==> config.mk <==
export PLATFORM = asap7
export DESIGN_NAME = axi4_master
export DESIGN_NICKNAME = d
export VERILOG_FILES = /design/src/rtl/axi4_pkg.sv /design/src/rtl/axi4_timeout_ctr.sv /design/src/rtl/axi4_master.sv
export SDC_FILE = /design/constraint.sdc
export NUM_CORES = 1
export LEC_CHECK = 0
export BUFFER_PORTS_ARGS = -buffer_cell BUFx2_ASAP7_75t_R
export CAP_MARGIN = 15
export CELL_PAD_IN_SITES_DETAIL_PLACEMENT = 1
export CELL_PAD_IN_SITES_GLOBAL_PLACEMENT = 1
export CORE_MARGIN = 1.5
export CORE_UTILIZATION = 41
export CORNER = TC
export CTS_BUF_LIST = BUFx2_ASAP7_75t_R BUFx4_ASAP7_75t_R BUFx8_ASAP7_75t_R
export DETAILED_ROUTE_END_ITERATION = 6
export HOLD_SLACK_MARGIN = 6.0
export PLACE_DENSITY = 0.95
export SYNTH_ARGS = -nofsm -noshare
export SYNTH_HDL_FRONTEND = slang
export SYNTH_SLANG_ARGS = --single-unit
==> constraint.sdc <==
# times in ps, capacitances in fF
create_clock -name clk -period 440 [get_ports clk]
set_input_delay 88 -clock clk [delete_from_list [all_inputs] [get_ports clk]]
set_output_delay 88 -clock clk [all_outputs]
set_load 10 [all_outputs]
==> src/rtl/axi4_pkg.sv <==
// -----------------------------------------------------------------------------
// axi4_pkg
// Shared definitions for the single-outstanding AXI4 master:
//   - default address/data widths and watchdog limit
//   - FSM state encoding
//   - watchdog counter width helper ($clog2(TIMEOUT_CYCLES)+1)
// -----------------------------------------------------------------------------
package axi4_pkg;

  localparam int AXI4_ADDR_W         = 32;
  localparam int AXI4_DATA_W         = 32;
  localparam int AXI4_TIMEOUT_CYCLES = 256;

  typedef enum logic [2:0] {
    ST_IDLE    = 3'd0,
    ST_WR_REQ  = 3'd1,
    ST_WR_RESP = 3'd2,
    ST_RD_REQ  = 3'd3,
    ST_RD_DATA = 3'd4,
    ST_DONE    = 3'd5
  } axi4_state_e;

  // One spare bit so the counter can hold TIMEOUT_CYCLES-1 for any limit.
  function automatic int axi4_ctr_width(input int timeout_cycles);
    return $clog2(timeout_cycles) + 1;
  endfunction

  localparam int AXI4_CTR_W = axi4_ctr_width(AXI4_TIMEOUT_CYCLES);

endpackage

==> src/rtl/axi4_timeout_ctr.sv <==
// -----------------------------------------------------------------------------
// axi4_timeout_ctr
// Watchdog for the AXI4 master. Counts completed waiting cycles of the
// current transaction and flags when the limit is hit.
// Ports:
//   clk, reset_n : clock, asynchronous active-low reset
//   clr          : restart the count (command accepted)
//   en           : master is waiting on the slave this cycle
//   expired      : abort the transaction on the coming edge
// -----------------------------------------------------------------------------
module axi4_timeout_ctr
  import axi4_pkg::*;
#(
  parameter int TIMEOUT_CYCLES = AXI4_TIMEOUT_CYCLES,
  parameter int CTR_W          = axi4_ctr_width(TIMEOUT_CYCLES)
) (
  input  logic clk,
  input  logic reset_n,
  input  logic clr,
  input  logic en,
  output logic expired
);

  // The count reaches TIMEOUT_CYCLES-1 on the edge after a cycle that sees
  // TIMEOUT_CYCLES-2, so the abort is taken on that same edge. Using >=
  // keeps the flag asserted if a partial handshake moved the FSM on to
  // another waiting state right at the limit.
  localparam logic [CTR_W-1:0] LAST_WAIT = CTR_W'(TIMEOUT_CYCLES - 2);

  logic [CTR_W-1:0] cnt_q;
  logic [CTR_W-1:0] cnt_d;

  always_comb begin
    cnt_d = cnt_q;
    if (clr) begin
      cnt_d = '0;
    end else if (en && (cnt_q != '1)) begin
      cnt_d = cnt_q + CTR_W'(1);
    end
  end

  always_ff @(posedge clk or negedge reset_n) begin
    if (!reset_n) begin
      cnt_q <= '0;
    end else begin
      cnt_q <= cnt_d;
    end
  end

  assign expired = en && (cnt_q >= LAST_WAIT);

endmodule

==> src/rtl/axi4_master.sv <==
// -----------------------------------------------------------------------------
// axi4_master
// Single-outstanding AXI4 master (reduced channel set: no ID/LEN/STRB/RESP).
// Converts a command/response handshake into one AW/W/B write or AR/R read.
// Ports:
//   clk, reset_n           : clock, asynchronous active-low reset
//   cmd_valid/cmd_ready    : command handshake; cmd_write selects direction,
//                            cmd_addr / cmd_wdata carry the request
//   rsp_valid              : one-cycle completion pulse with rsp_rdata/rsp_err
//   busy                   : high whenever the FSM is not idle
//   aw*/w*/b*/ar*/r*       : AXI4 master channels
// Build option:
//   AXI4_MASTER_TIMEOUT_EN : adds a watchdog that aborts a transaction after
//                            TIMEOUT_CYCLES with rsp_err=1. Without it the
//                            master waits indefinitely and rsp_err stays 0.
// All outputs are registered.
// -----------------------------------------------------------------------------
module axi4_master
  import axi4_pkg::*;
#(
  parameter int ADDR_W         = AXI4_ADDR_W,
  parameter int DATA_W         = AXI4_DATA_W,
  parameter int TIMEOUT_CYCLES = AXI4_TIMEOUT_CYCLES
) (
  input  logic              clk,
  input  logic              reset_n,
  input  logic              cmd_valid,
  output logic              cmd_ready,
  input  logic              cmd_write,
  input  logic [ADDR_W-1:0] cmd_addr,
  input  logic [DATA_W-1:0] cmd_wdata,
  output logic              rsp_valid,
  output logic [DATA_W-1:0] rsp_rdata,
  output logic              rsp_err,
  output logic              busy,
  output logic [ADDR_W-1:0] awaddr,
  output logic              awvalid,
  input  logic              awready,
  output logic [DATA_W-1:0] wdata,
  output logic              wvalid,
  input  logic              wready,
  input  logic              bvalid,
  output logic              bready,
  output logic [ADDR_W-1:0] araddr,
  output logic              arvalid,
  input  logic              arready,
  input  logic [DATA_W-1:0] rdata,
  input  logic              rvalid,
  output logic              rready
);

  axi4_state_e       state_q,     state_d;
  logic              cmd_ready_q, cmd_ready_d;
  logic              busy_q,      busy_d;
  logic [ADDR_W-1:0] addr_q,      addr_d;
  logic [DATA_W-1:0] wdata_q,     wdata_d;
  logic              awvalid_q,   awvalid_d;
  logic              wvalid_q,    wvalid_d;
  logic              bready_q,    bready_d;
  logic              arvalid_q,   arvalid_d;
  logic              rready_q,    rready_d;
  logic              rsp_valid_q, rsp_valid_d;
  logic [DATA_W-1:0] rsp_rdata_q, rsp_rdata_d;
  logic              rsp_err_q,   rsp_err_d;

  logic cmd_fire;
  logic timeout_hit;
  logic abort;

  assign cmd_fire = cmd_valid && cmd_ready_q;

`ifdef AXI4_MASTER_TIMEOUT_EN
  logic wait_state;

  assign wait_state = (state_q == ST_WR_REQ)  || (state_q == ST_WR_RESP) ||
                      (state_q == ST_RD_REQ)  || (state_q == ST_RD_DATA);

  axi4_timeout_ctr #(
    .TIMEOUT_CYCLES (TIMEOUT_CYCLES)
  ) u_timeout_ctr (
    .clk     (clk),
    .reset_n (reset_n),
    .clr     (cmd_fire),
    .en      (wait_state),
    .expired (timeout_hit)
  );
`else
  assign timeout_hit = 1'b0;
`endif

  always_comb begin
    state_d     = state_q;
    addr_d      = addr_q;
    wdata_d     = wdata_q;
    awvalid_d   = awvalid_q;
    wvalid_d    = wvalid_q;
    arvalid_d   = arvalid_q;
    bready_d    = 1'b0;
    rready_d    = 1'b0;
    rsp_valid_d = 1'b0;
    rsp_rdata_d = rsp_rdata_q;
    abort       = 1'b0;

    unique case (state_q)
      ST_IDLE: begin
        if (cmd_fire) begin
          addr_d = cmd_addr;
          if (cmd_write) begin
            wdata_d   = cmd_wdata;
            awvalid_d = 1'b1;
            wvalid_d  = 1'b1;
            state_d   = ST_WR_REQ;
          end else begin
            arvalid_d = 1'b1;
            state_d   = ST_RD_REQ;
          end
        end
      end

      ST_WR_REQ: begin
        // AW and W retire independently; leave once both valids have dropped.
        if (awvalid_q && awready) awvalid_d = 1'b0;
        if (wvalid_q && wready)   wvalid_d  = 1'b0;
        if (!awvalid_d && !wvalid_d) begin
          bready_d = 1'b1;
          state_d  = ST_WR_RESP;
        end else if (timeout_hit) begin
          abort = 1'b1;
        end
      end

      ST_WR_RESP: begin
        if (bvalid && bready_q) begin
          rsp_valid_d = 1'b1;
          rsp_rdata_d = '0;
          state_d     = ST_DONE;
        end else if (timeout_hit) begin
          abort = 1'b1;
        end else begin
          bready_d = 1'b1;
        end
      end

      ST_RD_REQ: begin
        if (arready) begin
          arvalid_d = 1'b0;
          rready_d  = 1'b1;
          state_d   = ST_RD_DATA;
        end else if (timeout_hit) begin
          abort = 1'b1;
        end
      end

      ST_RD_DATA: begin
        if (rvalid && rready_q) begin
          rsp_valid_d = 1'b1;
          rsp_rdata_d = rdata;
          state_d     = ST_DONE;
        end else if (timeout_hit) begin
          abort = 1'b1;
        end else begin
          rready_d = 1'b1;
        end
      end

      ST_DONE: begin
        state_d = ST_IDLE;
      end

      default: begin
        state_d = ST_IDLE;
      end
    endcase

    // Watchdog abort: withdraw everything and report an error completion.
    if (abort) begin
      awvalid_d   = 1'b0;
      wvalid_d    = 1'b0;
      arvalid_d   = 1'b0;
      bready_d    = 1'b0;
      rready_d    = 1'b0;
      rsp_valid_d = 1'b1;
      rsp_rdata_d = '0;
      state_d     = ST_DONE;
    end

    // Pulses with rsp_valid only; constant 0 when the watchdog is not built.
    rsp_err_d   = abort;
    cmd_ready_d = (state_d == ST_IDLE);
    busy_d      = (state_d != ST_IDLE);
  end

  always_ff @(posedge clk or negedge reset_n) begin
    if (!reset_n) begin
      state_q     <= ST_IDLE;
      cmd_ready_q <= 1'b0;
      busy_q      <= 1'b0;
      addr_q      <= '0;
      wdata_q     <= '0;
      awvalid_q   <= 1'b0;
      wvalid_q    <= 1'b0;
      bready_q    <= 1'b0;
      arvalid_q   <= 1'b0;
      rready_q    <= 1'b0;
      rsp_valid_q <= 1'b0;
      rsp_rdata_q <= '0;
      rsp_err_q   <= 1'b0;
    end else begin
      state_q     <= state_d;
      cmd_ready_q <= cmd_ready_d;
      busy_q      <= busy_d;
      addr_q      <= addr_d;
      wdata_q     <= wdata_d;
      awvalid_q   <= awvalid_d;
      wvalid_q    <= wvalid_d;
      bready_q    <= bready_d;
      arvalid_q   <= arvalid_d;
      rready_q    <= rready_d;
      rsp_valid_q <= rsp_valid_d;
      rsp_rdata_q <= rsp_rdata_d;
      rsp_err_q   <= rsp_err_d;
    end
  end

  assign cmd_ready = cmd_ready_q;
  assign busy      = busy_q;
  assign awaddr    = addr_q;
  assign araddr    = addr_q;
  assign wdata     = wdata_q;
  assign awvalid   = awvalid_q;
  assign wvalid    = wvalid_q;
  assign bready    = bready_q;
  assign arvalid   = arvalid_q;
  assign rready    = rready_q;
  assign rsp_valid = rsp_valid_q;
  assign rsp_rdata = rsp_rdata_q;
  assign rsp_err   = rsp_err_q;

endmodule

* After elaboration in Yosys (flattened, before gate mapping)
Cells that the tools add are included.
Word-level totals: register bits 107, bits in latches 0, bits in writable memories 0, memory bits (read-only) 0, bits of input ports 105, output and inout port bits 137, logic and storage cells 72, memories kept 0
Cells by class: add/subtract/negate cells 0, $mul 0, divide/modulo/power cells 0, magnitude comparators 0, eq/ne operators 10, shifts and indexed selects 0, multiplexer cells 31, bitwise logic cells 0, reductions and logical operators 19
Operator list (number):
- $mux 32 | 2
- $pmux 32 s2 | 1
- $mux 1 | 15
- $mux 3 | 5
- $pmux 3 s5 | 1
- $ne 2x2->1 const B | 6
- $pmux 1 s2 | 6
- $reduce_and 3->1 | 3
- $eq 3x2->1 const B | 2
- $logic_and 1x1->1 | 6
- $logic_not 3->1 | 2
- $reduce_bool 2->1 | 3
- $reduce_and 4->1 | 1
- $eq 3x1->1 const B | 1
- $eq 3x3->1 const B | 1
- $reduce_bool 3->1 | 1
- $logic_not 1->1 | 2
- $mux 2 | 1
- $reduce_and 2->1 | 1

* Logic depth before layout (Yosys ltp)
Gate-level depths: netlist of the first run.
word-level depth 8, depth in mapped cells 8

* Worst setup path after synthesis of the first run
OpenSTA, ideal clock, no wires.
path type register to register, start point reg cmd_ready_q, in the netlist cmd_ready, end point reg wdata_q[23], in the netlist wdata[23], setup time 20.4 ps, arrival time 242.6 ps, path slack 177.0 ps, stages on the path, launching flop included 7, cell sequence DFFASRHQNx1 > INVx2 > AND5x1 > BUFx3 > BUFx2 > AND3x1 > AO21x1
On the way: word-level cells in the longest chain between the ends 2
RTL lines:
- start, declared | line axi4_master.sv:53 | logic cmd_ready_q, cmd_ready_d;
- start signal, assigned | line axi4_master.sv:210 | cmd_ready_q <= cmd_ready_d;
- $logic_and 1x1->1 | line axi4_master.sv:70 | assign cmd_fire = cmd_valid && cmd_ready_q;
- $reduce_and 3->1 (no line)
- end signal, assigned | line axi4_master.sv:213 | wdata_q <= wdata_d;
- end, declared | line axi4_master.sv:56 | logic [DATA_W-1:0] wdata_q, wdata_d;
Every way passes these cells. A chain may end at the register's enable or synchronous reset.

* Worst setup path in the final report of the first run
start point reg state_q[2], end point reg addr_q[25], in the netlist araddr[25]
On the way: word-level cells in the longest chain between the ends 2
RTL lines:
- start, declared | line axi4_master.sv:52 | axi4_state_e state_q, state_d;
- start signal, assigned | line axi4_master.sv:209 | state_q <= state_d;
- $logic_not 3->1 | line axi4_master.sv:104 | unique case (state_q)
- $reduce_and 2->1 (no line)
- end signal, assigned | line axi4_master.sv:212 | addr_q <= addr_d;
- end, declared | line axi4_master.sv:55 | logic [ADDR_W-1:0] addr_q, addr_d;
Every way passes these cells.

==> impl_results.md, run 1 <==
- Run status: finished, final reports clean
- Clock slew seen by the registers of the worst setup and hold paths: around 29 ps
- Arrival time of data at the critical path endpoint: ~370 ps
- Source-to-sink clock delay at the later pin of the worst-skew pair: roughly 66 ps
- Pin slew with the least headroom to its limit: between 150 and 200 ps
- Quantity of hold-fixing buffers added after cts: 0
- Number of endpoints with negative hold slack in the final report: 0
- Setup repair after global routing missed its margin: false
- Sequential cell area fraction in the yosys report: approximately three fifths
- Leak: between 0.06 and 0.07 uW
- DP Cell Count: 854
- Post-synthesis average cell area: 0.147 sq um
- Boundary pin count: 242
- Max VDD drop: roughly 3.8 mV
- Number of buffers inserted during clock tree synthesis: 9
- Max Clock Freq: 3.13 GHz
- Slew Limit Headroom: about 45%
- Total standard cell area after synthesis: ~69 sq um
- Count of inserted antenna diode cells: 0
- Overall die area: 255 sq um
- Share of Yosys cell area claimed by the top area cell type: 58.8%
- CTS resizes: 0
- Gp weighted congestion: around 0.57
- H-tree levels: 3
- Setup ws final: 121 ps
- ANT nets after route: 0
- Max Slew Vio Count: 0
- Routed vias/inst: between 6 and 7
- Gate count of the mapped netlist: 470
- Crit path time final: around 320 ps
- Kind of start point of the critical path: register
- M3 routed WL: 782 um
- Pin count of the biggest net entering global routing: between 60 and 70
- Cell accounting for the most synthesized area: DFFASRHQNx1_ASAP7_75t_R
- Number of global-route vias before repair: around 5200
- Maximum root-to-sink buffer count: 2
- Number of port buffers: between 200 and 250
- Synth-to-layout area growth: 32.1%
- Wire length of the first global-routing pass: 2830 um
- Remaining DRCs: 0
- Main area contributors after synthesis: DFFASRHQNx1_ASAP7_75t_R, AO21x1_ASAP7_75t_R, INVx1_ASAP7_75t_R
- Detailed Route Iter0 Violations: about 160
- Post-placement worst setup slack: 123 ps
- Number of setup buffers added after CTS: 0
- Yosys reg bits: ~110
- Number of synthesis warnings: 1
- Wire length on M4: 311 um
- Commonest cells after routing, fill and taps aside: BUFx2_ASAP7_75t_R, DFFASRHQNx1_ASAP7_75t_R, TIEHIx1_ASAP7_75t_R
- Total detailed-routing wirelength: about 1800 um
- Die H: approximately 16 um
- TNS Setup: 0 ps
- Non-Filler Instances: roughly 870
- Post-route clock period utilization: between 70% and 80%
- Total of max-cap violations: 0
- Vias after detailed routing: between 5000 and 6000
- Root buffer cell: BUFx4_ASAP7_75t_R
- Count of distinct cell types in the synthesized netlist: 29
- Most instantiated flip-flop cell in the synthesis netlist: DFFASRHQNx1_ASAP7_75t_R
- Endpoint class of the critical path: register
- Total routing resource utilization after global routing: 8.70%
- Hpwl dp: between 1000 and 1500 um
- # setup viols final: 0
- Std-Cell Rows: between 40 and 50
- First-pass DRT Iterations: 3
- TritonCTS clock tree: built
- Fraction of layout cells with a size suffix above 1: about two fifths
- Data required time at the worst endpoint: between 400 and 500 ps
- Power density relative to cell area: roughly 19000 nW/um^2
- Path class of the lowest-slack min-delay path: input pin to register
- Worst setup path category: register to register
- Effective utilization at floorplan: 42.0%
- Final clock skew: between 4 and 5 ps
- Area of the core: around 160 sq um
- Length of routed wiring on M2: roughly 610 um
- DIE WIDTH: ~16 um
- GR Overflow Total: 0
- Clk sinks: about 110
- Most frequent standard cell in the layout excluding fill and tap cells: BUFx2_ASAP7_75t_R
- Routed wire length per instance: between 2 and 2.5 um
- Critical path fanouts, max: between 60 and 70
- Async set-or-reset flop fraction in the synthesized netlist: 100%
- Total number of nets in the final design: ~900
==> through the flow <==
stage	util [%]	total power (uW)	instance area, sq um	hold WS [ps]
floorplan	-	1400	73.6	55.7
CTS	55.4	1740	91.1	25.9
finish	55.4	1720	91.1	28.3
global placement	54.5	1590	89.6	58.1
global route	55.4	1780	91.1	23.7
detailed placement	54.5	1600	89.6	57.6
==> final timing paths <==
| path | from | end | slack [ps] | cells past startpoint |
|---|---|---|---|---|
| max | state_q[2] | araddr[25] | 121 | 4 |
| min | awready | awvalid | 28 | 2 |
| max reg2reg | state_q[2] | araddr[25] | 121 | 4 |
| min reg2reg | arvalid | arvalid | 57 | 1 |
| max in group asynchronous | reset_n | araddr[13] | 284 | 2 |
| min in group asynchronous | reset_n | wdata[14] | 31 | 1 |
==> where the power goes <==
group	switching [uW]	internal, uW
logic	825	279
clock network	92.0	50.9
registers	45.5	431
total	963	762
==> routing by layer <==
metal  up-vias  global-route usage, %  part of all wire [%]
M7           -                      0                     0
M6           0                      0                     0
M5           0                   4.11                   7.6
M4         141                   6.21                    17
M3         459                   15.4                    42
M2        2806                   17.6                    33
M1        1931                      -                     -
==> cell type report <==
cell class	instances	area, sq um
repair buffers	246	18.1
inverters	111	4.97
flip-flops and latches	107	40.6
fillers	1253	73.3
clock buffers	11	1.17
well taps	94	2.74
multi-input cells	188	18.5
tie cells	108	4.72
clock inverters	4	0.321
==> worst max-delay path, stage by stage (launching register included) <==
cell                     delay (ps)
DFFASRHQNx1_ASAP7_75t_R          91
AND5x1_ASAP7_75t_R               54
BUFx3_ASAP7_75t_R                65
AND2x2_ASAP7_75t_R               44
AO21x1_ASAP7_75t_R               17
==> state kept, by name, indices dropped and copies added, names as in the netlist, 3 cells and up <==
register and flops:
araddr 32, state_q 3, rsp_rdata 32, wdata 32
==> cells by family (layout without fill, tap and decap cells) <==
| family | Yosys count | in the layout | share of synthesized area [%] |
|---|---|---|---|
| AOI/OAI and AO/OA | 108 | 108 | 16.4 |
| and+or+nand+nor | 80 | 80 | 10.4 |
| DFF | 107 | 107 | 58.8 |
| buffers and inverters | 173 | 372 | 14.2 |
| other | 2 | 108 | 0.127 |
==> Yosys cell counts, drive strengths merged (4+ instances only) <==
library cell and count:
AND2 31, AND3 32, AND4 4, AO21 65, AO22 33, BUF 62
DFFASRHQN 107, INV 111, OR3 4
Note: power is estimated with default switching activity, not from simulation.
==> run 2, diff against run 1 <==
--- a/config.mk
+++ b/config.mk
@@ -10,12 +10,12 @@
 export CELL_PAD_IN_SITES_DETAIL_PLACEMENT = 1
 export CELL_PAD_IN_SITES_GLOBAL_PLACEMENT = 1
 export CORE_MARGIN = 1.5
-export CORE_UTILIZATION = 41
+export CORE_UTILIZATION = 38
 export CORNER = TC
 export CTS_BUF_LIST = BUFx2_ASAP7_75t_R BUFx4_ASAP7_75t_R BUFx8_ASAP7_75t_R
 export DETAILED_ROUTE_END_ITERATION = 6
 export HOLD_SLACK_MARGIN = 6.0
-export PLACE_DENSITY = 0.95
+export PLACE_DENSITY = 0.94
 export SYNTH_ARGS = -nofsm -noshare
 export SYNTH_HDL_FRONTEND = slang
 export SYNTH_SLANG_ARGS = --single-unit
==> constraint.sdc (replaced) <==
# times in ps, capacitances in fF
create_clock -name clk -period 326 [get_ports clk]
set_input_delay 65.2 -clock clk [delete_from_list [all_inputs] [get_ports clk]]
set_output_delay 65.2 -clock clk [all_outputs]
set_load 10 [all_outputs]
==> run 2 against run 1 <==
Setup slack lost 70 ps. Utilization shrank 3.4 points. Register-to-register slack worse by 70 ps. Clock skew hardly changed. First-iteration DRC count down 21%. Combinational power increased by 37%. Total power grew 36%. Worst hold slack lost 14 ps. Final cell count up 2.1%.
==> impl_results.md, run 2 (synthesized netlist as in run 1, its figures left out) <==
- # setup viols final: 0
- Wire length on M4: 290 um
- Total number of nets in the final design: 889
- Final clock skew: about 4.9 ps
- Most frequent standard cell in the layout excluding fill and tap cells: BUFx2_ASAP7_75t_R
- Number of global-route vias before repair: approximately 5300
- Clk sinks: roughly 110
- Filler instances: 1300
- Slew Limit Headroom: between 60% and 70%
- Pin slew with the least headroom to its limit: approximately 120 ps
- Post-route clock period utilization: between 80% and 90%
- Die H: around 16 um
- TritonCTS clock tree: built
- Count of inserted antenna diode cells: 0
- GR Overflow Total: 0
- Arrival time of data at the critical path endpoint: between 300 and 400 ps
- Total detailed-routing wirelength: slightly below 2000 um
- Total of max-cap violations: 0
- Setup repair after global routing missed its margin: false
- Effective utilization at floorplan: roughly 39%
- Path class of the lowest-slack min-delay path: input pin to register
- Leak: around 0.063 uW
- Gp weighted congestion: around 0.56
- Clock slew seen by the registers of the worst setup and hold paths: 30 ps
- Max Clock Freq: roughly 3.6 GHz
- Crit path time final: roughly 280 ps
- Detailed Route Iter0 Violations: approximately 130
- Fraction of layout cells with a size suffix above 1: approximately two fifths
- H-tree levels: 3
- Total routing resource utilization after global routing: roughly 8.5%
- Boundary pin count: between 200 and 250
- Critical path fanouts, max: 22
- Number of port buffers: 240
- Synth-to-layout area growth: 34.1%
- Data required time at the worst endpoint: around 370 ps
- Number of endpoints with negative hold slack in the final report: 0
- Pin count of the biggest net entering global routing: 40
- Length of routed wiring on M2: 647 um
- ANT nets after route: 0
- Cells along the critical path: AND5x1, BUFx3, AND2x2, AO21x1
- Area occupied by registers: 40.6 sq um
- Root buffer cell: BUFx4_ASAP7_75t_R
- Power density relative to cell area: roughly 25000 nW/um^2
- Worst setup path category: register to register
- Multi-input gate area: about 19 sq um
- First-pass DRT Iterations: 3
- Critical path's slowest cell: DFFASRHQNx1_ASAP7_75t_R
- Endpoint class of the critical path: register
- Maximum root-to-sink buffer count: 2
- Number of buffers inserted during clock tree synthesis: 9
- Commonest cells after routing, fill and taps aside: BUFx2_ASAP7_75t_R, DFFASRHQNx1_ASAP7_75t_R, TIEHIx1_ASAP7_75t_R
- DIE WIDTH: between 15 and 20 um
- Area of the core: between 150 and 200 sq um
- Max Slew Vio Count: 0
- Non-Filler Instances: ~900
- Hpwl dp: around 1600 um
- Number of setup buffers added after CTS: 0
- Top sig layer: M5
- Largest stage delay, worst path: just over 90 ps
- Run status: finished, final reports clean
- TNS Setup: 0 ps
- Wire length of the first global-routing pass: 2880 um
- Routed vias/inst: 6.18
- DP Cell Count: about 870
- Vias after detailed routing: ~5500
- Quantity of hold-fixing buffers added after cts: 3
- Remaining DRCs: 0
- Overall die area: ~270 sq um
- Source-to-sink clock delay at the later pin of the worst-skew pair: ~66 ps
- Max VDD drop: about 5.6 mV
- CTS resizes: 0
- M3 routed WL: 858 um
- Kind of start point of the critical path: register
- Std-Cell Rows: 49
- Routed wire length per instance: 2.18 um
## run 2: where the power goes
group / switching [uW] / total [uW] / internal [uW]
combinational: 1120 / 1510 / 384
sequential: 60.0 / 642 / 582
clock: 125 / 203 / 78.3
total: 1310 / 2350 / 1040
## run 2: path summary, 6_finish.rpt
kind	startpoint	endpoint	slack (ps)	cells after the start
setup / recovery	state_q[0]	araddr[19]	50	4
setup reg to reg	state_q[0]	araddr[19]	50	4
max in group asynchronous	reset_n	araddr[28]	205	3
hold / removal	rdata[4]	rsp_rdata[4]	14	2
hold reg to reg	arvalid	arvalid	57	1
min in group asynchronous	reset_n	araddr[13]	19	2
## run 2: routing by layer
metal	track usage, %	vias to the layer above
M1	-	1958
M7	0	-
M3	16.2	424
M5	3.56	0
M6	0	0
M2	17.1	2965
M4	5.44	133
## run 2: final cells by class
class / count / area share, %
multi-input cells: 188 / 20.0
repair buffers: 259 / 20.8
flip-flops and latches: 107 / 43.8
well taps: 98 / 3.09
tie cells: 108 / 5.10
inverters: 111 / 5.37
clock buffers: 12 / 1.45
clock inverters: 4 / 0.315
## run 2: stage by stage
stage	instance area, sq um	hold WS (ps)	util [%]	total power (uW)	setup WS [ps]
after global placement	90.7	57.5	51.0	2150	60.9
after global routing	92.5	7.50	52.0	2420	38.6
after CTS	92.5	11.5	52.0	2370	51.9
after detailed placement	90.7	58.2	51.0	2170	55.8
after floorplan	73.6	44.0	-	1900	63.0
final	92.5	14.0	52.0	2350	50.5
## run 2: worst max-delay path, delay by kind of cell, from the launching register on
family | cells | cell delay, ps
AND/OR/NAND/NOR | 2 | 98
AO/OA/AOI/OAI | 1 | 15
buffers and inverters | 1 | 46
flip-flops | 1 | 91
==> run 3, diff against run 2 <==
--- a/config.mk
+++ b/config.mk
@@ -10,12 +10,12 @@
 export CELL_PAD_IN_SITES_DETAIL_PLACEMENT = 1
 export CELL_PAD_IN_SITES_GLOBAL_PLACEMENT = 1
 export CORE_MARGIN = 1.5
-export CORE_UTILIZATION = 38
+export CORE_UTILIZATION = 34
 export CORNER = TC
 export CTS_BUF_LIST = BUFx2_ASAP7_75t_R BUFx4_ASAP7_75t_R BUFx8_ASAP7_75t_R
 export DETAILED_ROUTE_END_ITERATION = 6
 export HOLD_SLACK_MARGIN = 6.0
-export PLACE_DENSITY = 0.94
+export PLACE_DENSITY = 0.9
 export SYNTH_ARGS = -nofsm -noshare
 export SYNTH_HDL_FRONTEND = slang
 export SYNTH_SLANG_ARGS = --single-unit
==> constraint.sdc (replaced) <==
# times in ps, capacitances in fF
create_clock -name clk -period 250 [get_ports clk]
set_input_delay 50 -clock clk [delete_from_list [all_inputs] [get_ports clk]]
set_output_delay 50 -clock clk [all_outputs]
set_load 10 [all_outputs]
==> run 3 against run 2 <==
Clock skew down 0.97 ps. Count of clock-buffer cells in the layout unchanged. Final cell count up 9.0%. Total power up 35%. Die area up 9.6%. Setup slack worse by 45 ps. Via count up 7.9%. Register-to-register slack worse by 40 ps. Largest cell class unchanged. Critical path type is now register to primary output. Clock power up 39%.
==> impl_results.md, run 3 (synthesized netlist as in run 1, its figures left out) <==
- Run status: finished, final reports clean
- Boundary pin count: 242
- Maximum root-to-sink buffer count: 2
- Area occupied by registers: about 41 sq um
- Number of global-route vias before repair: roughly 5600
- Overall die area: 297 sq um
- Root buffer cell: BUFx4_ASAP7_75t_R
- TritonCTS clock tree: built
- Max Clock Freq: 4.09 GHz
- Max VDD drop: about 7.6 mV
- Source-to-sink clock delay at the later pin of the worst-skew pair: 67 ps
- Slew Limit Headroom: between 60 and 70%
- Arrival time of data at the critical path endpoint: 194 ps
- Remaining DRCs: 0
- Crit path time final: 244 ps
- Area of the core: 199 sq um
- DIE WIDTH: 17.2 um
- Worst setup path category: register to primary output
- # setup viols final: 0
- Power density relative to cell area: about 32000 nW/um^2
- Clk sinks: between 100 and 150
- Total detailed-routing wirelength: 2200 um
- Data required time at the worst endpoint: 200 ps
- Routed vias/inst: between 6 and 7
- Critical path fanouts, max: 3
- Vias after detailed routing: roughly 6000
- TNS Setup: 0 ps
- Detailed Route Iter0 Violations: 104
- Endpoint class of the critical path: primary output
- ANT nets after route: 0
- Hpwl dp: roughly 1600 um
- Final cell utilization of the core: between 40% and 50%
- Number of port buffers: 240
- Number of endpoints with negative hold slack in the final report: 0
- Clock slew seen by the registers of the worst setup and hold paths: 31 ps
- Die H: around 17 um
- Filler instances: between 1000 and 1500
- GR Overflow Total: 0
- Total of max-cap violations: 0
- Routed wire length per instance: about 2.3 um
- Multi-input gate area: ~19 sq um
- Total routing resource utilization after global routing: roughly 8.4%
- Number of buffers inserted during clock tree synthesis: 9
- Pin count of the biggest net entering global routing: 33
- H-tree levels: 3
- Post-route clock period utilization: 97.8%
- Commonest cells after routing, fill and taps aside: BUFx2_ASAP7_75t_R, DFFASRHQNx1_ASAP7_75t_R, TIEHIx1_ASAP7_75t_R
- Total number of nets in the final design: 963
- Fraction of layout cells with a size suffix above 1: between 40 and 50%
- Most frequent standard cell in the layout excluding fill and tap cells: BUFx2_ASAP7_75t_R
- Effective utilization at floorplan: about a third
- Final clock skew: around 3.9 ps
- Std-Cell Rows: 52
- Synth-to-layout area growth: 43.8%
- Max Slew Vio Count: 0
- Gp weighted congestion: roughly 0.54
- Leak: between 0.07 and 0.08 uW
- Pin slew with the least headroom to its limit: between 100 and 150 ps
- Path class of the lowest-slack min-delay path: input pin to register
- Kind of start point of the critical path: register
- Count of inserted antenna diode cells: 0
- Wire length of the first global-routing pass: about 3100 um
- First-pass DRT Iterations: 3
## run 3: cell types whose count changed in the layout (fill, tap and decap cells not counted), sizes merged
| cell | previous run | this run |
|---|---|---|
| BUF | 271 | 345 |
## run 3: final cells by class
class	instances	area share, %
clock inverters	4	0.411
inverters	111	5.02
repair buffers	333	25.6
multi-input cells	188	18.9
well taps	104	3.06
clock buffers	12	1.35
flip-flops and latches	107	40.9
tie cells	108	4.76
## run 3: routing by layer
| layer | global-route usage [%] | wire [um] | vias to the layer above |
|---|---|---|---|
| M2 | 16.4 | 724 | 3195 |
| M6 | 0 | 0 | 0 |
| M4 | 3.18 | 206 | 165 |
| M5 | 4.77 | 173 | 0 |
| M3 | 17.0 | 1100 | 449 |
| M7 | 0 | 0 | - |
| M1 | - | - | 2106 |
## run 3: worst paths after layout
check	from	endpoint	slack, ps	cells after the start
worst max register to register	cmd_ready	wdata[29]	10	5
worst min register to register	arvalid	arvalid	57	1
max in group asynchronous	reset_n	bready	179	3
worst max-delay path	araddr[11]	awaddr[11]	6	2
worst min-delay path	cmd_wdata[0]	wdata[0]	10	3
min in group asynchronous	reset_n	rsp_rdata[3]	13	3
## run 3: repair_timing
item	in CTS	in global routing
pin swaps	1	0
hold buffers	39	26
setup buffers	3	2
gates cloned	1	0
setup endpoints to repair	2	39
gates resized for setup	2	22
hold endpoints to repair	59	26
## run 3: metrics by stage
stage / instances / hold slack, ps / total power, uW / worst slack, ps / instance area, sq um
6_report: 967 / 10.1 / 3170 / 5.52 / 99.2
5_1_grt: 967 / 6.03 / 3260 / -3.76 / 99.2
4_1_cts: 939 / 6.43 / 3140 / 0.169 / 96.8
3_5_place_dp: 880 / 57.8 / 2850 / 1.24 / 91.9
3_3_place_gp: 880 / 58.1 / 2830 / 5.85 / 91.9
2_1_floorplan: 576 / 28.8 / 2480 / 1.56 / 74.0
## run 3: power by group
part | internal (uW) | total (uW) | switching [uW]
Sequential | 759 | 835 | 75.7
Clock | 106 | 282 | 177
Combinational | 556 | 2050 | 1490
Total | 1420 | 3170 | 1750
## run 3: worst max-delay path, cell delays in order (launching register included)
cell                     delay, ps
DFFASRHQNx1_ASAP7_75t_R         62
INVx1_ASAP7_75t_R               21
BUFx2_ASAP7_75t_R               42
